$ cat src/rtl/commit_monitor.sv
// commit_monitor
//   Watches the core's retirement stream and rebuilds the real control flow
//   from back-to-back commits. A commit whose PC differs from the next PC that
//   was predicted for the previous commit is a misprediction. That event is
//   counted and queued in a small trace FIFO, which a sink drains over a
//   valid/ready handshake. The block also keeps saturating retirement
//   statistics, and raises sticky flags for a hung pipeline and for misaligned
//   commit PCs.
//
// Ports
//   clk_i, rst         clock; synchronous active-high reset
//   commit_*_i         retirement stream (pc, predicted next pc, branch info)
//   trace_ready_i      sink accepts the head trace entry
//   trace_valid_o      trace FIFO non-empty
//   trace_*_pc_o       head entry: mispredicted pc, its prediction, actual next pc
//   *_cnt_o            saturating event counters
//   hang_o             sticky: no commit for TIMEOUT cycles while running
//   align_err_o        sticky: a commit pc had non-zero low bits
module commit_monitor #(
  parameter int PC_WIDTH   = 32,
  parameter int CNT_W      = 32,
  parameter int FIFO_DEPTH = 8,
  parameter int TIMEOUT    = 1024
) (
  input  logic                clk_i,
  input  logic                rst,
  input  logic                commit_i,
  input  logic [PC_WIDTH-1:0] commit_pc_i,
  input  logic [PC_WIDTH-1:0] commit_pre_pc_i,
  input  logic                commit_branch_i,
  input  logic                commit_taken_i,
  input  logic                trace_ready_i,
  output logic                trace_valid_o,
  output logic [PC_WIDTH-1:0] trace_from_pc_o,
  output logic [PC_WIDTH-1:0] trace_pred_pc_o,
  output logic [PC_WIDTH-1:0] trace_act_pc_o,
  output logic [CNT_W-1:0]    commit_cnt_o,
  output logic [CNT_W-1:0]    branch_cnt_o,
  output logic [CNT_W-1:0]    taken_cnt_o,
  output logic [CNT_W-1:0]    mispred_cnt_o,
  output logic [CNT_W-1:0]    drop_cnt_o,
  output logic                hang_o,
  output logic                align_err_o
);

  localparam int PTR_W  = (FIFO_DEPTH > 1) ? $clog2(FIFO_DEPTH) : 1;
  localparam int IDLE_W = (TIMEOUT > 1) ? $clog2(TIMEOUT) : 1;
  localparam logic [IDLE_W-1:0] IDLE_LAST = IDLE_W'(TIMEOUT - 1);

  localparam logic [1:0] ST_IDLE = 2'd0;
  localparam logic [1:0] ST_RUN  = 2'd1;
  localparam logic [1:0] ST_HANG = 2'd2;

  function automatic logic [CNT_W-1:0] sat_inc(input logic [CNT_W-1:0] v);
    return (&v) ? v : v + CNT_W'(1);
  endfunction

  logic [1:0]          state_q, state_d;
  logic [PC_WIDTH-1:0] prev_pc_q, prev_pc_d;
  logic [PC_WIDTH-1:0] prev_pre_q, prev_pre_d;
  logic [IDLE_W-1:0]   idle_cnt_q, idle_cnt_d;
  logic [CNT_W-1:0]    commit_cnt_q, commit_cnt_d;
  logic [CNT_W-1:0]    branch_cnt_q, branch_cnt_d;
  logic [CNT_W-1:0]    taken_cnt_q, taken_cnt_d;
  logic [CNT_W-1:0]    mispred_cnt_q, mispred_cnt_d;
  logic [CNT_W-1:0]    drop_cnt_q, drop_cnt_d;
  logic                hang_q, hang_d;
  logic                align_err_q, align_err_d;

  // Pointers carry one extra wrap bit so full and empty can be told apart.
  logic [PTR_W:0]      wr_ptr_q, wr_ptr_d;
  logic [PTR_W:0]      rd_ptr_q, rd_ptr_d;
  logic [PC_WIDTH-1:0] from_mem_q [FIFO_DEPTH];
  logic [PC_WIDTH-1:0] from_mem_d [FIFO_DEPTH];
  logic [PC_WIDTH-1:0] pred_mem_q [FIFO_DEPTH];
  logic [PC_WIDTH-1:0] pred_mem_d [FIFO_DEPTH];
  logic [PC_WIDTH-1:0] act_mem_q  [FIFO_DEPTH];
  logic [PC_WIDTH-1:0] act_mem_d  [FIFO_DEPTH];

  logic fifo_empty;
  logic fifo_full;
  logic pop;
  logic mispred;
  logic push;
  logic drop;

  assign fifo_empty = (wr_ptr_q == rd_ptr_q);
  assign fifo_full  = (wr_ptr_q[PTR_W] != rd_ptr_q[PTR_W]) &&
                      (wr_ptr_q[PTR_W-1:0] == rd_ptr_q[PTR_W-1:0]);
  assign pop        = !fifo_empty && trace_ready_i;

  // The first commit after reset has no predecessor, so it is never checked.
  assign mispred    = commit_i && (state_q != ST_IDLE) && (commit_pc_i != prev_pre_q);

  // A simultaneous pop frees the slot that a push into a full FIFO needs.
  assign push       = mispred && (!fifo_full || pop);
  assign drop       = mispred && fifo_full && !pop;

  always_comb begin
    state_d       = state_q;
    prev_pc_d     = prev_pc_q;
    prev_pre_d    = prev_pre_q;
    idle_cnt_d    = idle_cnt_q;
    commit_cnt_d  = commit_cnt_q;
    branch_cnt_d  = branch_cnt_q;
    taken_cnt_d   = taken_cnt_q;
    mispred_cnt_d = mispred_cnt_q;
    drop_cnt_d    = drop_cnt_q;
    hang_d        = hang_q;
    align_err_d   = align_err_q;

    if (commit_i) begin
      commit_cnt_d = sat_inc(commit_cnt_q);
      if (commit_branch_i) begin
        branch_cnt_d = sat_inc(branch_cnt_q);
        if (commit_taken_i) begin
          taken_cnt_d = sat_inc(taken_cnt_q);
        end
      end
      if (commit_pc_i[1:0] != 2'b00) begin
        align_err_d = 1'b1;
      end
      prev_pc_d  = commit_pc_i;
      prev_pre_d = commit_pre_pc_i;
      idle_cnt_d = '0;
      state_d    = ST_RUN;
    end else if (state_q == ST_RUN) begin
      // Idle cycles are only counted once the pipeline has retired something.
      if (idle_cnt_q == IDLE_LAST) begin
        hang_d  = 1'b1;
        state_d = ST_HANG;
      end else begin
        idle_cnt_d = idle_cnt_q + IDLE_W'(1);
      end
    end

    if (mispred) begin
      mispred_cnt_d = sat_inc(mispred_cnt_q);
    end
    if (drop) begin
      drop_cnt_d = sat_inc(drop_cnt_q);
    end
  end

  always_comb begin
    wr_ptr_d   = wr_ptr_q;
    rd_ptr_d   = rd_ptr_q;
    from_mem_d = from_mem_q;
    pred_mem_d = pred_mem_q;
    act_mem_d  = act_mem_q;

    // The event belongs to the previous commit; the current PC is where
    // control actually went.
    if (push) begin
      from_mem_d[wr_ptr_q[PTR_W-1:0]] = prev_pc_q;
      pred_mem_d[wr_ptr_q[PTR_W-1:0]] = prev_pre_q;
      act_mem_d[wr_ptr_q[PTR_W-1:0]]  = commit_pc_i;
      wr_ptr_d = wr_ptr_q + (PTR_W+1)'(1);
    end
    if (pop) begin
      rd_ptr_d = rd_ptr_q + (PTR_W+1)'(1);
    end
  end

  always_ff @(posedge clk_i) begin
    if (rst) begin
      state_q       <= ST_IDLE;
      prev_pc_q     <= '0;
      prev_pre_q    <= '0;
      idle_cnt_q    <= '0;
      commit_cnt_q  <= '0;
      branch_cnt_q  <= '0;
      taken_cnt_q   <= '0;
      mispred_cnt_q <= '0;
      drop_cnt_q    <= '0;
      hang_q        <= 1'b0;
      align_err_q   <= 1'b0;
      wr_ptr_q      <= '0;
      rd_ptr_q      <= '0;
      from_mem_q    <= '{default: '0};
      pred_mem_q    <= '{default: '0};
      act_mem_q     <= '{default: '0};
    end else begin
      state_q       <= state_d;
      prev_pc_q     <= prev_pc_d;
      prev_pre_q    <= prev_pre_d;
      idle_cnt_q    <= idle_cnt_d;
      commit_cnt_q  <= commit_cnt_d;
      branch_cnt_q  <= branch_cnt_d;
      taken_cnt_q   <= taken_cnt_d;
      mispred_cnt_q <= mispred_cnt_d;
      drop_cnt_q    <= drop_cnt_d;
      hang_q        <= hang_d;
      align_err_q   <= align_err_d;
      wr_ptr_q      <= wr_ptr_d;
      rd_ptr_q      <= rd_ptr_d;
      from_mem_q    <= from_mem_d;
      pred_mem_q    <= pred_mem_d;
      act_mem_q     <= act_mem_d;
    end
  end

  // Head entry is read straight from storage so it holds while ready is low.
  assign trace_valid_o   = !fifo_empty;
  assign trace_from_pc_o = from_mem_q[rd_ptr_q[PTR_W-1:0]];
  assign trace_pred_pc_o = pred_mem_q[rd_ptr_q[PTR_W-1:0]];
  assign trace_act_pc_o  = act_mem_q[rd_ptr_q[PTR_W-1:0]];

  assign commit_cnt_o  = commit_cnt_q;
  assign branch_cnt_o  = branch_cnt_q;
  assign taken_cnt_o   = taken_cnt_q;
  assign mispred_cnt_o = mispred_cnt_q;
  assign drop_cnt_o    = drop_cnt_q;
  assign hang_o        = hang_q;
  assign align_err_o   = align_err_q;

endmodule
$ cat config.mk
export PLATFORM = asap7
export DESIGN_NAME = commit_monitor
export DESIGN_NICKNAME = d
export VERILOG_FILES = /design/src/rtl/commit_monitor.sv
export SDC_FILE = /design/constraint.sdc
export NUM_CORES = 2
export LEC_CHECK = 0
export ABC_AREA = 1
export BUFFER_PORTS_ARGS = -buffer_cell BUFx2_ASAP7_75t_R
export CAP_MARGIN = 5
export CORE_ASPECT_RATIO = 0.9
export CORE_MARGIN = 2.5
export CORE_UTILIZATION = 57
export CORNER = WC
export CTS_BUF_LIST = BUFx8_ASAP7_75t_R
export DETAILED_ROUTE_END_ITERATION = 6
export GPL_TIMING_DRIVEN = 0
export MAX_ROUTING_LAYER = M5
export PLACE_DENSITY = 0.75
export SYNTH_ARGS = -nofsm -noshare
export SYNTH_HDL_FRONTEND = slang
export SYNTH_SLANG_ARGS = --single-unit
$ cat constraint.sdc
# times in ps, capacitances in fF
create_clock -name clk_i -period 560 [get_ports clk_i]
set_input_delay 56 -clock clk_i [delete_from_list [all_inputs] [get_ports clk_i]]
set_output_delay 56 -clock clk_i [all_outputs]
set_load 2 [all_outputs]
-- Word level (Yosys, flattened, before mapping)
Index checks and enable logic that the tools add are counted.
- register bits: 1014
- bits in latches: 0
- bits in writable memories: 0
- memory bits (read-only): 0
- output and inout port bits: 259
- memories: 0
- $add $sub $neg: 8
- $mul: 0
- divide/modulo/power cells: 0
- magnitude comparators: 3
- equal/unequal tests: 6
- shift-type cells: 0
- multiplexer cells: 17
- bitwise gates (word level): 9
- reductions and logical operators: 32
- operators by type and width (kind ; number):
    $bwmux W256 ; 3
    $bmux W32 S3 ; 3
    $mux W32 ; 7
    $add A32 B1 Y32 const B ; 5
    $reduce_and A32 Y1 ; 5
    $demux W32 S3 ; 1
    $ne A32 B32 Y1 ; 1
    $reduce_and A2 Y1 ; 7
    $add A10 B1 Y10 const B ; 1
    $eq A10 B10 Y1 const B ; 1
    $add A4 B1 Y4 const B ; 2
    $ge A4 B4 Y1 const B ; 2
    $logic_and A1 B1 Y1 ; 8
    $not A3 Y4 ; 2
    $reduce_bool A2 Y1 ; 4
    $not A1 Y1 ; 7
    $reduce_and A3 Y1 ; 2
    $eq A4 B4 Y1 ; 1
    $lt A4 B1 Y1 const B ; 1
    $reduce_and A4 Y1 ; 1
    $eq A3 B3 Y1 ; 1
    $logic_not A1 Y1 ; 3
    $mux W1 ; 3
    $eq A2 B1 Y1 const B ; 1
    other kinds (3) ; 3

-- Longest topological paths before layout
- depth in word-level cells: 6
- mapped depth: 14

-- Worst setup path before layout
No wires, ideal clock.
- kind: flip-flop to flip-flop
- start: register commit_cnt_q[0] (netlist: commit_cnt_o[0])
- end: register commit_cnt_q[4] (netlist: commit_cnt_o[4])
- setup time: 28.0 ps
- data arrival time: 482.9 ps
- path slack: 49.1 ps
- stages on the path, launching flop included: 12
- buffers on the path: 0
- cells stage by stage: DFFHQNx1 -> NOR2x1 -> NAND2x1 -> NOR2x1 -> INVx1 -> NOR2x1 -> AND3x1 -> AOI21x1 -> INVx2 -> NOR2x1 -> NOR2x1 -> AND2x2
- longest elaborated chain between the ends: 3
- elaborated cells on any way between the ends: 4
- those cells by class: add/sub: 1; bitwise: 1; reduce/logical: 2
- ends and longest elaborated chain (item ; RTL line ; source):
    start, declared ; 62 ; logic [CNT_W-1:0] commit_cnt_q, commit_cnt_d;
    start signal, assigned ; 188 ; commit_cnt_q <= commit_cnt_d;
    parallel branches: the longest is 3 deep, another holds $add A32 B1 Y32 ; -- ;
Parallel ways; which one is timed is not known.
A chain may end at the register's enable or synchronous reset.

-- Worst setup path after layout
- start: register rd_ptr_q[1]
- end: output trace_pred_pc_o[1]
- longest elaborated chain between the ends: 4
- ends and longest elaborated chain (item ; RTL line ; source):
    start, declared ; 72 ; logic [PTR_W:0] rd_ptr_q, rd_ptr_d;
    start signal, assigned ; 196 ; rd_ptr_q <= rd_ptr_d;
    $not A3 Y4 (implied by the code) ; 206 ; assign trace_pred_pc_o = pred_mem_q[rd_ptr_q[PTR_W-1:0]];
    $bmux W32 S3 ; 206 ;
    $mux W32 (implied by the code) (2 in series) ; 206 ;
    end, declared ; 35 ; output logic [PC_WIDTH-1:0] trace_pred_pc_o,
Every way passes these cells. The select of a mux whose other input is x is not followed.

==> flow_summary.yaml <==
run_status:
  outcome: "finished with violations"
  violations: "negative setup slack"
clocking:
  insertion_delay_ps: 158
  root_buffer: "BUFx8"
  cts_buffers: 120
  clk_pin_slew_worst_paths_ps: 23
  cts_tree: "built"
  clkSinkCount: 1014
  cts_max_path_buffers: 3
  htree_levels: 3
global_routing:
  grt.total_usage: 0.206
  grt_max_degree: 16
  grt_pass1_vias: 52900
  grt_pass1_wl_um: 35000
  grt_overflow: 0
synth:
  synthFlopType: "DFFHQNx1"
  synth_nets: 6419
  synth_top_cells_by_area: "DFFHQNx1 36%, OAI21x1 12%, AND2x2 9.4%"
  syn_area_um2: 814
  synth_comb_area_leader: "simple AND/OR/NAND/NOR gates"
  async_flop_share: 0
  yosys.area_share.simple: 0.271
  syn_inst: 6349
  ys_seq_area_frac: 0.363
  avgSynthCellArea_um2: 0.128
  synth_cell_types: 40
  synth_most_common_cell: "DFFHQNx1"
  synth_xor_area_frac: 0.0223
  synthTopCellsByCount: "1014 x DFFHQNx1, 877 x AND2x2, 848 x OAI21x1, 837 x NOR2x1, 623 x INVx1"
  synth_top_area_cell: "DFFHQNx1"
  synth_compound_area_frac: 0.255
  synth_warnings: 1
  ys_seq_elements: 1014
  synth_top_area_frac: 0.363
  synth_adder_area_share: 0
placed_design:
  place_area_um2: 847
  hpwl_um: 17300
  pre_cts_slack_ps: -107
  io_buffers: 322
  gp_congestion: 0.715
die:
  dieArea_um2: 1830
  start_util: 0.574
  rows: 132
  dieHeight_um: 40.9
  fp.dieW_um: 44.8
  core_area_um2: 1420
  ios: 329
timing:
  min_period_ps: 652
  fmax_mhz: 1530
  setup_viol: 909
  worstMarginPinSlew_ps: 233
  final-max-slew-violation-count: 0
  fin_hold_ws_ps: 7.44
  max-slew-margin-rel: 0.271
  worst_slack_ps: -91.7
  post-route-period-util: 1.16
  hold_viol_final: 0
  finClkSkew_ps: 14.7
  grt_setup_unrepaired: "yes"
pwr:
  ir_drop_mv: 1.93
  power-per-cell-area_nw_per_um2: 4090
  leakage_nw: 13400
  power_mw: 3.83
detailed_routing:
  drt-pass1-iter-count: 5
  route.detailed.drc: 0
  drt.antenna.violating_nets: 0
  via_per_inst: 8.28
  drt_wl_total_um: 25300
  vias: 62100
  wl_per_cell_um: 3.37
  drt_iter0_markers: 1296
min_path:
  hp-class: "primary input to flip-flop"
critical_path:
  cp.arrival_ps: 596
  cp-start-kind: "flip-flop"
  cp_max_fo: 10
  cp-end-kind: "output port"
  required_ps: 504
  crit_type: "flip-flop to output port"
layout:
  fin_area_um2: 936
  area_growth_pct: 14.9
  nFillCells: 7136
  drive_gt1_frac: 0.362
  post-route-util: 0.660
  nNetsFinal: 7140
  diodes: 0
job:
  cap_violations: 0
-- cell type report --
| type | instances | area [µm²] | share of cell area |
|---|---|---|---|
| sequential | 1014 | 296 | 0.316 |
| multi-input combinational | 4223 | 453 | 0.484 |
| timing repair buffer | 603 | 58.2 | 0.0622 |
| clock buffer | 157 | 27.5 | 0.0294 |
| clock inverter | 59 | 2.99 | 0.00319 |
| buffer | 473 | 60.7 | 0.0648 |
| tap | 331 | 9.65 | 0.0103 |
| inverter | 635 | 28.3 | 0.0303 |
-- repair_timing --
action                                 CTS  global route
resized for setup                      611           189
endpoints found under the hold margin   73             2
setup endpoints to repair              914           955
setup buffers                           69            40
pin swaps                               42            30
gates cloned                            41            23
hold buffers                           109             2
-- registers in the layout (all words and copies together), names as in the netlist --
register	count
prev_pre_q	32
commit_cnt_o	32
from_mem_q	256
pred_mem_q	256
rd_ptr_q	4
hang_o	1
prev_pc_q	32
wr_ptr_q	4
taken_cnt_o	32
drop_cnt_o	32
act_mem_q	256
mispred_cnt_o	32
state_q	2
branch_cnt_o	32
idle_cnt_q	10
align_err_o	1
-- worst paths after layout --
| kind | end | slack, ps | startpoint | depth (start not counted) |
|---|---|---|---|---|
| worst min register to register | taken_cnt_o[4]$_SDFFE_PP0P_ | 79 | taken_cnt_o[4]$_SDFFE_PP0P_ | 1 |
| worst max-delay path | trace_pred_pc_o[1] | -92 | rd_ptr_q[1]$_SDFFE_PP0P_ | 6 |
| worst max register to register | pred_mem_q[241]$_SDFFE_PP0P_ | -68 | prev_pre_q[27]$_SDFFE_PP0P_ | 16 |
| worst min-delay path | rd_ptr_q[0]$_SDFFE_PP0P_ | 7 | rst | 4 |
-- critical path: stages, from the launching register on --
cell and delay [ps]:
DFFHQNx2 120, NOR2x1 52, BUFx6f 57, BUFx4f 56, AO221x1 51, AO21x1 48, BUFx2 44
-- cells by family (layout without fill, tap and decap cells) --
| family | after synthesis | in the layout |
|---|---|---|
| flops | 1014 | 1014 |
| buf+inv | 1112 | 1927 |
| xor+xnor | 113 | 113 |
| compound gates | 1778 | 1778 |
| simple gates | 2332 | 2332 |
-- through the flow --
| stage | instances | setup TNS, ps |
|---|---|---|
| 5_1_grt | 7495 | -38372 |
| 3_5_place_dp | 7002 | -29670 |
| 6_report | 7495 | -31649 |
| 3_3_place_gp | 7002 | -27249 |
| 2_1_floorplan | 6349 | 0 |
| 4_1_cts | 7435 | -21645 |
-- placed cells by master (no fill, tap or decap), types with 76 or more instances in the layout --
cell type | Yosys | final
DFFHQNx1 | 1014 | 1012
OAI21x1 | 848 | 848
NOR2x1 | 837 | 834
AND2x2 | 877 | 791
INVx1 | 623 | 658
BUFx2 | 276 | 634
AOI21x1 | 282 | 282
AO21x1 | 280 | 277
NOR2x2 | 187 | 190
NAND2x1 | 185 | 184
AO221x1 | 172 | 172
BUFx8 | 0 | 157
BUFx12f | 25 | 147
AND3x1 | 116 | 116
BUFx3 | 133 | 110
BUFx6f | 22 | 108
AND2x4 | 2 | 88
XOR2x2 | 81 | 81
OA22x2 | 76 | 76
-- per-layer routing --
metal	routed length (µm)	track usage
M7	0	-
M2	8570	0.363
M6	0	-
M5	871	0.0286
M3	11800	0.321
M4	3990	0.0571
-- power by group --
part,internal (mW),total (mW),switching [mW]
Clock,0.755,1.38,0.630
Sequential,1.72,1.74,0.0153
Combinational,0.296,0.701,0.395
No activity file was read; power rests on OpenSTA's default activity.
